<file path="src/rtl/cr_logic_station_if.sv">
// Dispatch, CR result-bus snoop and result handshake for the CR-logical station.
// The master side is the dispatcher, the CR broadcast bus and the writeback consumer.
// The slave side is the reservation station.
interface cr_logic_station_if #(
  parameter int RS_ID_WIDTH = 5
);
  // dispatch port
  logic                   in_valid;
  logic                   in_ready;
  logic [RS_ID_WIDTH-1:0] alloc_rs_id;
  logic [3:0]             in_op;
  logic [4:0]             in_ba;
  logic [4:0]             in_bb;
  logic [4:0]             in_bt;
  logic [2:0]             in_src_valid;
  logic [3:0]             in_src_value [3];
  logic [RS_ID_WIDTH-1:0] in_src_rs_id [3];

  // per-field CR result broadcast
  logic [7:0]             cdb_enable;
  logic [31:0]            cdb_value;
  logic [RS_ID_WIDTH-1:0] cdb_rs_id [8];

  // result port
  logic                   res_valid;
  logic                   res_ready;
  logic [2:0]             res_field;
  logic [3:0]             res_value;
  logic [RS_ID_WIDTH-1:0] res_rs_id;

  modport master (
    output in_valid, in_op, in_ba, in_bb, in_bt, in_src_valid, in_src_value, in_src_rs_id,
    output cdb_enable, cdb_value, cdb_rs_id,
    output res_ready,
    input  in_ready, alloc_rs_id,
    input  res_valid, res_field, res_value, res_rs_id
  );

  modport slave (
    input  in_valid, in_op, in_ba, in_bb, in_bt, in_src_valid, in_src_value, in_src_rs_id,
    input  cdb_enable, cdb_value, cdb_rs_id,
    input  res_ready,
    output in_ready, alloc_rs_id,
    output res_valid, res_field, res_value, res_rs_id
  );
endinterface

</file>
<file path="src/rtl/cr_logic_station.sv">
// Reservation station plus execute stage for the CR-logical ops.
// Entries wait for three 4-bit CR-field operands (BA field, BB field, old BT field),
// wake up by snooping the per-field CR result bus, and the lowest ready entry issues
// into a single registered result slot. CR bit numbers use big-endian numbering:
// bits [4:2] select the field, bits [1:0] the bit within the field (0 = MSB).
module cr_logic_station #(
  parameter int RS_ID_WIDTH = 5,
  parameter int DEPTH       = 4,
  parameter int RS_ID_BASE  = 8
) (
  input logic            clk,
  input logic            rst,
  cr_logic_station_if.slave bus
);

  localparam int IDX_W = (DEPTH > 1) ? $clog2(DEPTH) : 1;

  typedef logic [RS_ID_WIDTH-1:0] tag_t;

  // entry storage; operand index 0 = BA field, 1 = BB field, 2 = old BT field
  logic [DEPTH-1:0] ent_valid;
  logic [3:0]       ent_op  [DEPTH];
  logic [4:0]       ent_bit [DEPTH][3];
  logic [2:0]       ent_opv [DEPTH];
  logic [3:0]       ent_val [DEPTH][3];
  tag_t             ent_tag [DEPTH][3];

  // result register
  logic       res_valid_q;
  logic [2:0] res_field_q;
  logic [3:0] res_value_q;
  tag_t       res_rs_id_q;

  logic [IDX_W-1:0] alloc_idx;
  logic [IDX_W-1:0] iss_idx;
  logic             alloc_ok;
  logic             iss_ok;
  logic             issue;
  logic             dispatch;
  logic [2:0]       snoop_hit [DEPTH];
  logic [4:0]       disp_bit  [3];
  logic [2:0]       disp_hit;
  logic             a_bit;
  logic             b_bit;
  logic             r_bit;
  logic [3:0]       new_val;

  // pick the lowest free entry for allocation and the lowest fully-woken entry for issue
  always_comb begin
    alloc_ok  = 1'b0;
    alloc_idx = '0;
    iss_ok    = 1'b0;
    iss_idx   = '0;
    for (int i = DEPTH - 1; i >= 0; i--) begin
      if (!ent_valid[i]) begin
        alloc_ok  = 1'b1;
        alloc_idx = IDX_W'(i);
      end
      if (ent_valid[i] && (&ent_opv[i])) begin
        iss_ok  = 1'b1;
        iss_idx = IDX_W'(i);
      end
    end
  end

  // tag matches against the broadcast bus, both for stored entries and for the op being dispatched
  always_comb begin
    disp_bit[0] = bus.in_ba;
    disp_bit[1] = bus.in_bb;
    disp_bit[2] = bus.in_bt;
    for (int k = 0; k < 3; k++) begin
      disp_hit[k] = !bus.in_src_valid[k] && bus.cdb_enable[disp_bit[k][4:2]] &&
                    (bus.cdb_rs_id[disp_bit[k][4:2]] == bus.in_src_rs_id[k]);
    end
    for (int i = 0; i < DEPTH; i++) begin
      for (int k = 0; k < 3; k++) begin
        snoop_hit[i][k] = ent_valid[i] && !ent_opv[i][k] && bus.cdb_enable[ent_bit[i][k][4:2]] &&
                          (bus.cdb_rs_id[ent_bit[i][k][4:2]] == ent_tag[i][k]);
      end
    end
  end

  // evaluate the truth table for the issuing entry and splice the bit into the old BT field
  always_comb begin
    a_bit   = ent_val[iss_idx][0][~ent_bit[iss_idx][0][1:0]];
    b_bit   = ent_val[iss_idx][1][~ent_bit[iss_idx][1][1:0]];
    r_bit   = ent_op[iss_idx][{a_bit, b_bit}];
    new_val = ent_val[iss_idx][2];
    new_val[~ent_bit[iss_idx][2][1:0]] = r_bit;
  end

  assign issue    = iss_ok && (!res_valid_q || bus.res_ready);
  assign dispatch = bus.in_valid && alloc_ok;

  assign bus.in_ready    = alloc_ok;
  assign bus.alloc_rs_id = alloc_ok ? tag_t'(RS_ID_BASE) + tag_t'(alloc_idx) : tag_t'(RS_ID_BASE);
  assign bus.res_valid   = res_valid_q;
  assign bus.res_field   = res_field_q;
  assign bus.res_value   = res_value_q;
  assign bus.res_rs_id   = res_rs_id_q;

  // entry lifecycle (snoop, free on issue, fill on dispatch) and the output register
  always_ff @(posedge clk) begin
    if (rst) begin
      ent_valid   <= '0;
      res_valid_q <= 1'b0;
      res_field_q <= '0;
      res_value_q <= '0;
      res_rs_id_q <= '0;
    end else begin
      for (int i = 0; i < DEPTH; i++) begin
        for (int k = 0; k < 3; k++) begin
          if (snoop_hit[i][k]) begin
            ent_opv[i][k] <= 1'b1;
            ent_val[i][k] <= bus.cdb_value[{ent_bit[i][k][4:2], 2'b00} +: 4];
          end
        end
      end

      if (issue) begin
        ent_valid[iss_idx] <= 1'b0;
      end

      if (dispatch) begin
        ent_valid[alloc_idx] <= 1'b1;
        ent_op[alloc_idx]    <= bus.in_op;
        for (int k = 0; k < 3; k++) begin
          ent_bit[alloc_idx][k] <= disp_bit[k];
          ent_tag[alloc_idx][k] <= bus.in_src_rs_id[k];
          if (bus.in_src_valid[k]) begin
            ent_opv[alloc_idx][k] <= 1'b1;
            ent_val[alloc_idx][k] <= bus.in_src_value[k];
          end else if (disp_hit[k]) begin
            ent_opv[alloc_idx][k] <= 1'b1;
            ent_val[alloc_idx][k] <= bus.cdb_value[{disp_bit[k][4:2], 2'b00} +: 4];
          end else begin
            ent_opv[alloc_idx][k] <= 1'b0;
            ent_val[alloc_idx][k] <= '0;
          end
        end
      end

      if (issue) begin
        res_valid_q <= 1'b1;
        res_field_q <= ent_bit[iss_idx][2][4:2];
        res_value_q <= new_val;
        res_rs_id_q <= tag_t'(RS_ID_BASE) + tag_t'(iss_idx);
      end else if (bus.res_ready) begin
        res_valid_q <= 1'b0;
      end
    end
  end

endmodule

</file>
<file path="src/flat_wrapper.sv">
// flat-port wrapper written by rule: the top's interface ports become plain ports
module cr_logic_station_flat 
#(
  parameter int RS_ID_WIDTH = 5,
  parameter int DEPTH       = 4,
  parameter int RS_ID_BASE  = 8
)
  (clk, rst, bus_in_valid, bus_in_op, bus_in_ba, bus_in_bb, bus_in_bt, bus_in_src_valid, bus_in_src_value, bus_in_src_rs_id, bus_cdb_enable, bus_cdb_value, bus_cdb_rs_id, bus_res_ready, bus_in_ready, bus_alloc_rs_id, bus_res_valid, bus_res_field, bus_res_value, bus_res_rs_id);
  cr_logic_station_if #(.RS_ID_WIDTH(RS_ID_WIDTH)) bus_i ();
  input logic clk;
  input logic rst;
  input wire logic [$bits(bus_i.in_valid)-1:0] bus_in_valid;
  input wire logic [$bits(bus_i.in_op)-1:0] bus_in_op;
  input wire logic [$bits(bus_i.in_ba)-1:0] bus_in_ba;
  input wire logic [$bits(bus_i.in_bb)-1:0] bus_in_bb;
  input wire logic [$bits(bus_i.in_bt)-1:0] bus_in_bt;
  input wire logic [$bits(bus_i.in_src_valid)-1:0] bus_in_src_valid;
  input wire logic [$bits(bus_i.in_src_value)-1:0] bus_in_src_value;
  input wire logic [$bits(bus_i.in_src_rs_id)-1:0] bus_in_src_rs_id;
  input wire logic [$bits(bus_i.cdb_enable)-1:0] bus_cdb_enable;
  input wire logic [$bits(bus_i.cdb_value)-1:0] bus_cdb_value;
  input wire logic [$bits(bus_i.cdb_rs_id)-1:0] bus_cdb_rs_id;
  input wire logic [$bits(bus_i.res_ready)-1:0] bus_res_ready;
  output wire logic [$bits(bus_i.in_ready)-1:0] bus_in_ready;
  output wire logic [$bits(bus_i.alloc_rs_id)-1:0] bus_alloc_rs_id;
  output wire logic [$bits(bus_i.res_valid)-1:0] bus_res_valid;
  output wire logic [$bits(bus_i.res_field)-1:0] bus_res_field;
  output wire logic [$bits(bus_i.res_value)-1:0] bus_res_value;
  output wire logic [$bits(bus_i.res_rs_id)-1:0] bus_res_rs_id;
  assign bus_i.in_valid = bus_in_valid;
  assign bus_i.in_op = bus_in_op;
  assign bus_i.in_ba = bus_in_ba;
  assign bus_i.in_bb = bus_in_bb;
  assign bus_i.in_bt = bus_in_bt;
  assign bus_i.in_src_valid = bus_in_src_valid;
  assign bus_i.in_src_value = {>>{bus_in_src_value}};
  assign bus_i.in_src_rs_id = {>>{bus_in_src_rs_id}};
  assign bus_i.cdb_enable = bus_cdb_enable;
  assign bus_i.cdb_value = bus_cdb_value;
  assign bus_i.cdb_rs_id = {>>{bus_cdb_rs_id}};
  assign bus_i.res_ready = bus_res_ready;
  assign bus_in_ready = bus_i.in_ready;
  assign bus_alloc_rs_id = bus_i.alloc_rs_id;
  assign bus_res_valid = bus_i.res_valid;
  assign bus_res_field = bus_i.res_field;
  assign bus_res_value = bus_i.res_value;
  assign bus_res_rs_id = bus_i.res_rs_id;
  cr_logic_station #(.RS_ID_WIDTH(RS_ID_WIDTH), .DEPTH(DEPTH), .RS_ID_BASE(RS_ID_BASE)) u_core (.clk(clk), .rst(rst), .bus(bus_i));
endmodule
</file>
<file path="config.mk">
export PLATFORM = ihp-sg13g2
export DESIGN_NAME = cr_logic_station_flat
export DESIGN_NICKNAME = d
export VERILOG_FILES = /design/src/rtl/cr_logic_station_if.sv /design/src/rtl/cr_logic_station.sv /design/src/flat_wrapper.sv
export SDC_FILE = /design/constraint.sdc
export NUM_CORES = 1
export LEC_CHECK = 0
export BUFFER_PORTS_ARGS = -buffer_cell sg13g2_buf_2
export CORE_AREA = 18 18 340 343
export CTS_CLUSTER_SIZE = 8
export DETAILED_ROUTE_END_ITERATION = 8
export DIE_AREA = 0 0 358 361
export MAX_ROUTING_LAYER = Metal4
export PLACE_DENSITY = 0.48
export SLEW_MARGIN = 20
export SYNTH_ARGS = -nofsm -noshare
export SYNTH_HDL_FRONTEND = slang
export SYNTH_SLANG_ARGS = --single-unit
export TNS_END_PERCENT = 30
</file>
<file path="constraint.sdc">
create_clock -name clk -period 3.75 [get_ports clk]
set_input_delay 0.75 -clock clk [delete_from_list [all_inputs] [get_ports clk]]
set_output_delay 0.75 -clock clk [all_outputs]
set_load 0.005 [all_outputs]
</file>
==> results of run 1 <==
## state kept, by name, summed over array words and instances (netlist names)
name and cells:
u_core.ent_opv 12, u_core.ent_op 16, u_core.bus.res_field 3, u_core.ent_val 48
u_core.bus.res_value 4, u_core.ent_valid 4, u_core.ent_tag 60, u_core.bus.res_rs_id 3
u_core.bus.res_valid 1, u_core.ent_bit 60
## per-layer routing
metal / track usage, % / vias to the layer above
Metal5: - / -
Metal2: 21.6 / 7129
Metal1: - / 7370
Metal4: 0.0516 / 0
Metal3: 17.8 / 306
## logic make-up after synthesis
| logic type | Yosys count | synth area share, % |
|---|---|---|
| compound gates | 183 | 5.19 |
| xor+xnor | 75 | 2.95 |
| buf+inv | 407 | 10.8 |
| flops | 211 | 28.0 |
| mux | 603 | 45.9 |
| other cells | 2 | 0.0393 |
| simple gates | 281 | 7.14 |
## Yosys cell counts (37+ instances only)
cell and number:
sg13g2_a21oi_1 60, sg13g2_mux4_1 301, sg13g2_o21ai_1 57, sg13g2_buf_2 147, sg13g2_nand2_1 65, sg13g2_xnor2_1 37, sg13g2_dfrbpq_1 211, sg13g2_mux2_1 292
sg13g2_nor2_1 38, sg13g2_buf_1 150, sg13g2_xor2_1 38, sg13g2_buf_4 46
## through the flow
stage / utilization (%) / hold slack (ns) / total power [uW] / cell area (sq um)
floorplan: - / 0.272 / 6830 / 38500
global placement: 36.7 / 0.286 / 7480 / 37900
detailed placement: 36.7 / 0.295 / 7500 / 37900
CTS: 38.2 / 0.302 / 9570 / 39400
global route: 38.2 / 0.321 / 9930 / 39400
finish: 38.2 / 0.290 / 9550 / 39400
## area by class of cell
class                   count  share of cell area, %
clock buffers              34                   3.91
inverters                  38                  0.534
multi-input cells        1142                   57.3
flip-flops and latches    211                   26.2
tie cells                 216                   3.98
repair buffers            396                   8.02
## where the power goes
part | internal (uW) | switching (uW)
clock | 1320 | 746
sequential | 3700 | 355
combinational | 2080 | 1350
total | 7090 | 2450
## path summary, 6_finish.rpt
kind / end / start / depth (start not counted) / slack (ns)
setup reg to reg: u_core.ent_val[3][7] / u_core.ent_bit[3][9] / 10 / 1.24
hold / removal: u_core.bus.res_rs_id[3] / u_core.bus.res_rs_id[3] / 2 / 0.29
hold reg to reg: u_core.bus.res_rs_id[3] / u_core.bus.res_rs_id[3] / 2 / 0.29
setup / recovery: u_core.ent_val[0][11] / bus_in_ba[4] / 10 / 0.96
## placed cells by master (no fill, tap or decap), drive strengths merged, types with 18 or more instances in the layout
master	instances
mux4	301
tiehi	212
nand2	68
nor2	39
nor3	36
buf	430
dfrbpq	211
a21oi	60
a21o	23
xor2	38
mux2	302
xnor2	37
o21ai	57
inv	38
nor2b	36
a221oi	26
and2	18
## critical path, delay by kind of cell
kind | cells | cell delay [ns]
simple gates | 3 | 0.51
xor+xnor | 1 | 0.08
buf+inv | 3 | 0.68
mux | 2 | 0.43
compound gates | 1 | 0.46
==> results.txt, run 1 <==
The largest driver fanout on the critical path is 8. After detailed routing, the wire length on Metal2 is 47200 um. Summing all multi-input logic gate instances after layout gives 22600 sq um.

On the critical path, the stage with the largest delay is an instance of sg13g2_o21ai_1. The run gives 4 as the iteration count of the initial detailed-routing pass. The total clock buffers created by CTS was 32; the horizontal extent of the die was 358 um. The run gives 0 as the count of endpoints failing hold in the final timing report. CTS saw 211 sinks. The critical path goes through buf_2 > buf_1 > buf_1 > mux4_1 > mux2_1 > xnor2_1 > nand2_1 > o21ai_1 > nor2_1 > nor4_2. After synthesis the cells add up to 36900 sq um.

The per-cell via count in the routed design was 7.27; the maximum VDD drop was 0.00350 V. From synthesis to final layout, the design area changed by 6.73%. Derived from the worst setup path, the maximum achievable clock frequency is 358 MHz. For the count of vias placed by the detailed router, the log shows 14805. For the worst setup path, the data required time is 3.87 ns. The tools report the global-route wire length before repair as 140000 um.

The tools report the placeable core region as 103000 sq um. After detailed routing, the number of remaining DRC violations is 0. The die span in y was 361 um. The max-cap check violation count is 0, and the final critical-path required period is 2.79 ns.

The worst setup path is launched from an input port. The initial detailed-routing violation count came out at 834. For this run, the register share of the synthesized area comes to 28.0%. After synthesis, the mean cell area works out to 21.0 sq um. In this run the top signal layer used is Metal4. The minimum setup slack after placement is 0.714 ns, and the total of buffers placed on input and output ports is 146. In the detailed route, the total length drawn on Metal4 is 2310 um. In the final layout, flip-flops and latches occupy 10300 sq um. Gates resized during post-CTS repair numbered 0. 0 antenna diodes ended up in the layout. The H-tree was split into 2 levels. The total overflow left after global routing is 0. The final max-slew violation count is 0.

After detailed routing, the average wire length per cell comes to 48.9 um. The row count was 85. The standby leakage power is 4.22 uW. The number of hold buffers added after CTS was 0. After layout, the worst path uses 74.5% of the clock period. After synthesis the netlist holds a flip-flop and latch count of 211. The final critical-path setup slack is 0.958 ns, and the number of placed instances, taps included is 2003. Once detail routing completed, the nets flagged for antenna violations numbered 0.

The portion of synthesized cell area occupied by the leading cell type came out at 31.0%. TritonCTS built the clock tree. Of the cells placed in the final design, the portion with a size suffix greater than 1 is 10.9%. The number of standard cells after synthesis came out at 1762.

Counting along the longest clock path gives a buffer depth of 3. In the global route stage, overall resource usage came out at 13.5%. The post-route setup TNS came out at 0 ns. Setup repair after global routing left no endpoint under its margin.

Path category of the worst min-delay check: flop to flop. Startpoint-to-endpoint class of the critical path: input port to flop. The filler cells instantiated in the layout total 6352. The run gives 35.8% as the starting utilization of the core area. The tools report the worst slew slack as a fraction of its limit as 70.3%. At the pin with the least slew margin, the transition time is 0.743 ns. The well tap count was 0; the half-perimeter wire length after detailed placement was 81100 um.

The net count of the finished layout is 2170. For this run, the slowest stage of the critical path takes 0.46 ns. The logs give 9 for the maximum number of pins on one net before global-route repair and 129000 sq um for the die area. In the detailed route, the total length drawn on Metal3 is 50100 um. 152 I/O pins were placed.

The synthesized netlist contains 40 unique library cells. Data on the critical path arrives at its endpoint at 2.91 ns. For the number of max-fanout violations in the final report, the log shows 0. The cell area power density is 242 nW/um^2. Among all flip-flop cells after synthesis, the most frequent one is sg13g2_dfrbpq_1.

Number of global-route vias before repair: 15776. After clock tree synthesis, the setup repair step added 0 buffers. The number of antenna violations at the first check in global routing is 0. The worst setup path is captured at a flop.

The yosys synthesis warning count is 1, and the routability-driven placement congestion ratio is 0.684. By area the synthesized netlist is led by sg13g2_mux4_1, sg13g2_dfrbpq_1, sg13g2_mux2_1. sg13g2_mux4_1 takes more of the synthesized area than any other cell.

The worst clock skew was 0.0140 ns. The tools report the root cell of the clock tree as sg13g2_buf_16. The clock transition time at the flip-flop clock pins of the worst setup and hold paths was 0.02 ns. In this design, the critical path's most frequently occurring cell is sg13g2_buf_1. Wires add up to 99600 um.

Setup violations remaining at the end of the flow were counted as 0. The run finished with clean final reports. For the worst-skew pair, the clock arrives at the later sink with an insertion delay of 0.27 ns.

The non-filler instance count after layout was 2037.
(Power assumes the default switching activity.)
==> run 2: changes to the inputs <==
==> constraint.sdc (replaced) <==
create_clock -name clk -period 2.62 [get_ports clk]
set_input_delay 0.524 -clock clk [delete_from_list [all_inputs] [get_ports clk]]
set_output_delay 0.524 -clock clk [all_outputs]
set_load 0.005 [all_outputs]
==> run 2 against run 1 <==
Against the previous run: die area did not move; total power rose by 43%; clock-buffer cell count unchanged; highest routed layer unchanged.
==> results.txt, run 2 (same netlist as run 1, synthesis figures left out) <==
The number of top-level pins came out at 152 (unchanged). The routed wire length per instance is 48.0 um (was 48.9 um). The tools report the worst path arrival time as 2.49 ns (was 2.91 ns). The post-CTS setup repair buffer count came out at 0 (unchanged). The switching part of the total was 25.6% (was 25.7%). Count of endpoints failing hold in the final timing report: 0 (unchanged). The post-layout instance area came out at 40000 sq um (was 39400 sq um).

Nature of the critical path startpoint: a flop (was an input port). The routability-driven placement congestion ratio is 0.707 (was 0.684), and the number of buffers inserted by hold repair at cts is 0 (unchanged). The logs give 0 (unchanged) for the number of gates given a new drive strength after cts and 2242 (was 2170) for the net count of the finished layout. The post-route setup TNS is 0 ns (unchanged), and the count of vias placed by the detailed router is 15229 (was 14805). The Metal4 track demand over resource came out at 0.213% (was 0.0516%).

The data required time of the critical path came out at 2.77 ns (was 3.87 ns). The placed instance area was 38500 sq um (was 37900 sq um). For the row count, the log shows 85 (unchanged). Worst clock skew: 0.00747 ns (was 0.0140 ns). The die span in y is 361 um (unchanged), and the number of clock sinks is 211 (unchanged). The cell area power density was 342 nW/um^2 (was 242 nW/um^2).

TritonCTS built the clock tree. The tools report the final max-slew violation count as 0 (unchanged). The combined area of the multi-input logic cells is 22600 sq um (unchanged). The transition time at the pin with the least slew margin was 0.533 ns (was 0.743 ns). The die area was 129000 sq um (unchanged). The worst path needs 2.33 ns of the cycle, external delays included.

The largest driver fanout on the critical path is 8 (unchanged), and the total detailed-routing wirelength is 101000 um (was 99600 um). The per-cell via count in the routed design was 7.22 (was 7.27). The logs give 0 (unchanged) for the global-route congestion overflow total and 855 (was 834) for the initial detailed-routing violation count. The most heavily used metal layer in global routing is Metal2 (unchanged). The startpoint-to-endpoint class of the critical path is flop to flop (was input port to flop). Number of antenna violations at the first check in global routing: 0 (unchanged). Clock transition time at the flip-flop clock pins of the worst setup and hold paths: 0.03 ns (was 0.02 ns). Path category of the worst min-delay check: flop to flop (unchanged). The clock latency on the worst-skew pair came out at 0.27 ns (about the same).

The tools report the well tap count as 0 (unchanged). The standby leakage power is 4.19 uW (was 4.22 uW). The total track usage was 13.7% (was 13.5%). Setup repair after global routing left no endpoint under its margin. The maximum number of pins on one net before global-route repair was 9 (unchanged); the sequential cell fraction of total power was 42.6% (was 42.4%). The root cell of the clock tree is sg13g2_buf_16 (unchanged). The logs give 81700 um (was 81100 um) for the half-perimeter wire length after detailed placement and 10200 uW (was 7090 uW) for the internal power.

Residual DRC count: 0 (unchanged). Highest-count cells in the layout ignoring fill and taps: sg13g2_mux4_1, sg13g2_mux2_1, sg13g2_buf_1, sg13g2_tiehi, sg13g2_dfrbpq_1 (unchanged). The non-filler instance count after layout was 2109 (was 2037). The run gives 0 (unchanged) as the max-cap check violation count. Setup violation total in the final timing report: 0 (unchanged). Total of buffers placed on input and output ports: 146 (unchanged). The run gives 0.00336 V (was 0.00350 V) as the maximum VDD drop. For the power dissipated by switching net loads, the log shows 3510 uW (was 2450 uW). The worst slew slack as a fraction of its limit was 78.8% (was 70.3%).

The maximum count of clock buffers along a single path is 3 (unchanged), and the number of filler instances in the final layout is 6323 (was 6352). Antenna diode count: 0 (unchanged). Metal2 demand-to-capacity share in global routing: 21.4% (was 21.6%). Most frequent standard cell in the layout excluding fill and tap cells: sg13g2_mux4_1 (unchanged). Largest registers in the final layout: u_core.ent_bit: 60 flops, u_core.ent_tag: 60 flops, u_core.ent_val: 48 flops (unchanged). For the number of global-route vias before repair, the log shows 16261 (was 15776). The worst path uses 89.1% of the clock period.

The total clock buffers created by CTS is 32 (unchanged). The logs give 2075 (was 2003) for the number of placed instances, taps included and 13700 uW (was 9550 uW) for the total power consumption of the routed design. Derived from the worst setup path, the maximum achievable clock frequency is 428 MHz. The signed area change from the synthesized netlist to the final layout is 8.40% (was 6.73%).

The horizontal extent of the die is 358 um (unchanged), and the total area of sequential cells is 10300 sq um (unchanged). The residual antenna-violating net count after detailed routing is 0 (unchanged), and the starting utilization of the core area is 35.8% (unchanged). The run gives 0 (unchanged) as the number of max-fanout violations in the final report.

The share of total power in the clock network is 21.6% (was 21.7%), and the global-route wire length before repair is 143000 um (was 140000 um). The tools report the category of the worst setup path capture point as a flop (unchanged). For the iteration count of the initial detailed-routing pass, the log shows 5 (was 4). The run gives 35.8% (was 35.9%) as the proportion of power drawn by combinational gates. The placeable core region was 103000 sq um (unchanged). The tools report the Metal3 usage as 18.3% (was 17.8%). The run finished with clean final reports.

The run gives 2 (unchanged) as the total number of H-tree levels. The share of layout cells above drive strength 1 works out to 12.5% (was 10.9%).
-- run 2: final timing paths --
kind | from | end | slack, ns | cells past startpoint
min reg2reg | u_core.bus.res_rs_id[1] | u_core.bus.res_rs_id[1] | 0.29 | 2
min | u_core.bus.res_rs_id[1] | u_core.bus.res_rs_id[1] | 0.29 | 2
max | u_core.ent_bit[1][7] | u_core.ent_val[1][4] | 0.29 | 9
max reg2reg | u_core.ent_bit[1][7] | u_core.ent_val[1][4] | 0.29 | 9
-- run 2: routing by layer --
metal	wire (um)	part of all wire, %
Metal2	47100	47
Metal3	51500	51
Metal4	2640	2.6
Metal5	0	0
-- run 2: power by group through the flow --
stage	clock network (uW)	logic, uW	registers, uW
final	2960	4900	5830
after global routing	3110	5230	5900
after CTS	2990	4900	5840
after detailed placement	0	4890	5870
after global placement	0	4860	5860
after floorplan	0	4280	5490
-- run 2: final cells by class --
class | count | area share (%)
multi-input combinational | 1142 | 56.5
sequential | 211 | 25.8
timing repair buffer | 468 | 9.43
tie | 216 | 3.91
clock buffer | 34 | 3.85
inverter | 38 | 0.526
-- run 2: metrics by stage --
| stage | util, % | hold slack [ns] | worst slack [ns] |
|---|---|---|---|
| global placement | 37.3 | 0.284 | -0.00440 |
| floorplan | - | 0.272 | 0.623 |
| global route | 38.8 | 0.309 | 0.175 |
| detailed placement | 37.3 | 0.277 | 0.00766 |
| finish | 38.8 | 0.289 | 0.286 |
| CTS | 38.8 | 0.289 | 0.320 |
-- run 2: critical path, stage by stage (launching register included) --
cell and delay (ns):
sg13g2_dfrbpq_1 0.30, sg13g2_buf_1 0.32, sg13g2_mux4_1 0.24, sg13g2_nor2b_1 0.10, sg13g2_a21oi_1 0.04, sg13g2_nor3_1 0.26
sg13g2_nand4_1 0.26, sg13g2_nor3_2 0.35, sg13g2_mux2_1 0.24, sg13g2_a21o_1 0.12
==> run 3: changes to the inputs <==
--- a/config.mk
+++ b/config.mk
@@ -12,6 +12,7 @@
 export DIE_AREA = 0 0 358 361
 export MAX_ROUTING_LAYER = Metal4
 export PLACE_DENSITY = 0.48
+export RECOVER_POWER = 100
 export SLEW_MARGIN = 20
 export SYNTH_ARGS = -nofsm -noshare
 export SYNTH_HDL_FRONTEND = slang
==> run 3 against run 2 <==
Against the previous run: critical path depth grew 1; critical endpoint is now u_core.ent_val[1][9]; total power is essentially flat; highest routed layer unchanged; register-to-register slack gained 0.05 ns; sequential power is essentially flat; clock skew grew 0.00067 ns; non-clock buffer count is the same; design area shrank 0.28%; via count is essentially flat.
==> results.txt, run 3 (same netlist as run 1, synthesis figures left out) <==
For the total clock buffers created by CTS, the log shows 32 (unchanged). Slowest library cell on the worst path: sg13g2_nand4_1 (was sg13g2_nor3_2). The data required time of the critical path was 2.77 ns (about the same). The residual DRC count is 0 (unchanged), and the initial detailed-routing violation count is 895 (was 855). The delay of the slowest cell on the worst path came out at 0.31 ns (was 0.35 ns).

The global-route wire length before repair is 143000 um (unchanged). The number of antenna violations at the first check in global routing was 0 (unchanged); the cell area power density was 343 nW/um^2 (was 342 nW/um^2). The capturing point of the worst reg2reg path was u_core.ent_val[1][4] (unchanged). The tools report the post-layout instance area as 39900 sq um (was 40000 sq um). The non-filler instance count after layout was 2109 (unchanged). For the setup slack on the worst flop-to-flop path, the log shows 0.34 ns (was 0.29 ns). The horizontal extent of the die was 358 um (unchanged); the die span in y was 361 um (unchanged). The residual antenna-violating net count after detailed routing was 0 (unchanged); the placeable core region was 103000 sq um (unchanged).

The count of cell instances traversed by the critical path was 10 (was 9); the placed instance area was 38500 sq um (unchanged). Highest-count cells in the layout ignoring fill and taps: sg13g2_buf_1, sg13g2_mux4_1, sg13g2_mux2_1, sg13g2_tiehi, sg13g2_dfrbpq_1 (was sg13g2_mux4_1, sg13g2_mux2_1, sg13g2_buf_1, sg13g2_tiehi, sg13g2_dfrbpq_1). The number of clock sinks is 211 (unchanged), and the worst path arrival time is 2.53 ns (was 2.49 ns). The most numerous cell type found on the critical path is sg13g2_mux2_1.

The nature of the critical path startpoint is an input port (was a flop). The achievable clock frequency was 421 MHz (was 428 MHz); the number of global-route vias before repair was 16261 (unchanged). The number of top-level pins came out at 152 (unchanged).

The die area came out at 129000 sq um (unchanged). The beginning of the worst register-to-register path was u_core.ent_bit[1][7] (unchanged). The number of buffers inserted by hold repair at cts came out at 0 (unchanged). The routed wire length per instance came out at 48.0 um (about the same).

The number of placed instances, taps included was 2075 (unchanged); the net count of the finished layout was 2242 (unchanged). Per-cell via count in the routed design: 7.22 (about the same). The number of filler instances in the final layout is 6346 (was 6323). The number of max-fanout violations in the final report came out at 0 (unchanged). The flow ran to the end, and the final reports show no timing, DRC or antenna violations. Setup repair after global routing left no endpoint under its margin. The post-CTS setup repair buffer count was 0 (unchanged); the number of cells traversed by the worst register-to-register path was 9 (unchanged). The clock latency on the worst-skew pair is 0.27 ns (about the same), and the antenna diode count is 0 (unchanged). The tools report the root cell of the clock tree as sg13g2_buf_16 (unchanged).

The tools report the half-perimeter wire length after detailed placement as 81700 um (unchanged). The maximum number of pins on one net before global-route repair was 9 (unchanged); the well tap count was 0 (unchanged). Worst clock skew: 0.00813 ns (was 0.00747 ns).

The clock transition time at the flip-flop clock pins of the worst setup and hold paths came out at 0.03 ns (about the same). The run gives 35.8% (unchanged) as the starting utilization of the core area. The signed area change from the synthesized netlist to the final layout was 8.10% (was 8.40%).

The run gives 15225 (was 15229) as the count of vias placed by the detailed router. The final critical-path required period is 2.38 ns (was 2.33 ns). The dominant delay contributor by cell family on the critical path is simple AND/OR/NAND/NOR gates (unchanged).

Launching instance or port of the critical path: bus_in_ba[4] (was u_core.ent_bit[1][7]). Largest registers in the final layout: u_core.ent_bit: 60 flops, u_core.ent_tag: 60 flops, u_core.ent_val: 48 flops (unchanged). Critical path cell sequence: buf_1 > buf_2 > mux4_1 > mux2_1 > xnor2_1 > nand4_1 > nor3_2 > mux2_1 > o21ai_1 > and3_1 (was buf_1 > mux4_1 > nor2b_1 > a21oi_1 > nor3_1 > nand4_1 > nor3_2 > mux2_1 > a21o_1). The max-cap check violation count is 0 (unchanged), and the count of endpoints failing hold in the final timing report is 0 (unchanged).

For the total detailed-routing wirelength, the log shows 101000 um (about the same). The transition time at the pin with the least slew margin works out to 0.541 ns (was 0.533 ns). Startpoint-to-endpoint class of the critical path: input port to flop (was flop to flop). The maximum VDD drop is 0.00335 V (was 0.00336 V). The category of the worst setup path capture point is a flop (unchanged). Path category of the worst min-delay check: flop to flop (unchanged). TritonCTS built the clock tree. The share of layout cells above drive strength 1 was 10.5% (was 12.5%).

The most frequent standard cell in the layout excluding fill and tap cells was sg13g2_buf_1 (was sg13g2_mux4_1). The row count is 85 (unchanged). Maximum count of clock buffers along a single path: 3 (unchanged). The tools report the destination of the critical timing path as u_core.ent_val[1][9] (was u_core.ent_val[1][4]). The logs give 4.19 uW (about the same) for the standby leakage power and 13700 uW (about the same) for the total power consumption of the routed design.

The final max-slew violation count came out at 0 (unchanged). The total number of H-tree levels is 2 (unchanged). Worst slew slack as a fraction of its limit: 78.4% (was 78.8%). Count of buffer and inverter cells on the critical path: 2 (was 1). The total of buffers placed on input and output ports is 146 (unchanged).

Share of the clock period used by the worst path: 90.7% (was 89.1%). The iteration count of the initial detailed-routing pass was 5 (unchanged); the global-route congestion overflow total was 0 (unchanged). The routability-driven placement congestion ratio came out at 0.707 (unchanged).

The setup violation total in the final timing report is 0 (unchanged), and the largest driver fanout on the critical path is 8 (unchanged). The tools report the total track usage as 13.7% (unchanged). The number of gates given a new drive strength after cts came out at 0 (unchanged).
run 3: layout make-up:
cell class	count	area, sq um	area share [%]
clock buffer	34	1540	3.86
inverter	38	209	0.522
multi-input combinational	1142	22600	56.5
sequential	211	10300	25.9
tie	216	1570	3.93
timing repair buffer	468	3710	9.28
run 3: how the worst min path moves through the flow:
stage / slack, ns / cells past startpoint / end / from
3_5_place_dp: 0.28 / 2 / u_core.bus.res_rs_id[1] / u_core.bus.res_rs_id[1]
2_1_floorplan: 0.27 / 2 / u_core.bus.res_rs_id[1] / u_core.bus.res_rs_id[1]
6_report: 0.29 / 2 / u_core.bus.res_rs_id[1] / u_core.bus.res_rs_id[1]
5_1_grt: 0.31 / 2 / u_core.bus.res_rs_id[1] / u_core.bus.res_rs_id[1]
4_1_cts: 0.29 / 2 / u_core.bus.res_rs_id[1] / u_core.bus.res_rs_id[1]
3_3_place_gp: 0.28 / 2 / u_core.bus.res_rs_id[1] / u_core.bus.res_rs_id[1]
run 3: report_power, final:
| part | switching [uW] | total [uW] | internal, uW |
|---|---|---|---|
| combinational | 1910 | 4900 | 2990 |
| sequential | 535 | 5830 | 5290 |
| clock | 1070 | 2960 | 1890 |
run 3: layer usage:
metal | global-route usage [%] | part of all wire [%] | routed length [um]
Metal2 | 21.4 | 47 | 47100
Metal3 | 18.3 | 51 | 51600
Metal4 | 0.213 | 2.5 | 2540
Metal5 | - | 0 | 0
run 3: metrics by stage:
step / TNS, ns / hold WS [ns] / utilization (%) / setup WS (ns)
final: 0 / 0.288 / 38.6 / 0.243
after global routing: 0 / 0.308 / 38.6 / 0.0993
after CTS: 0 / 0.289 / 38.8 / 0.320
after detailed placement: 0 / 0.277 / 37.3 / 0.00766
after global placement: -0.00678 / 0.284 / 37.3 / -0.00440
after floorplan: 0 / 0.272 / - / 0.623
run 3: tightest hold or removal path, delay by kind of cell (launching register included):
kind,cells,cell delay (ns)
AND/OR/NAND/NOR,1,0.03
flip-flops,1,0.18
AO/OA/AOI/OAI,1,0.05
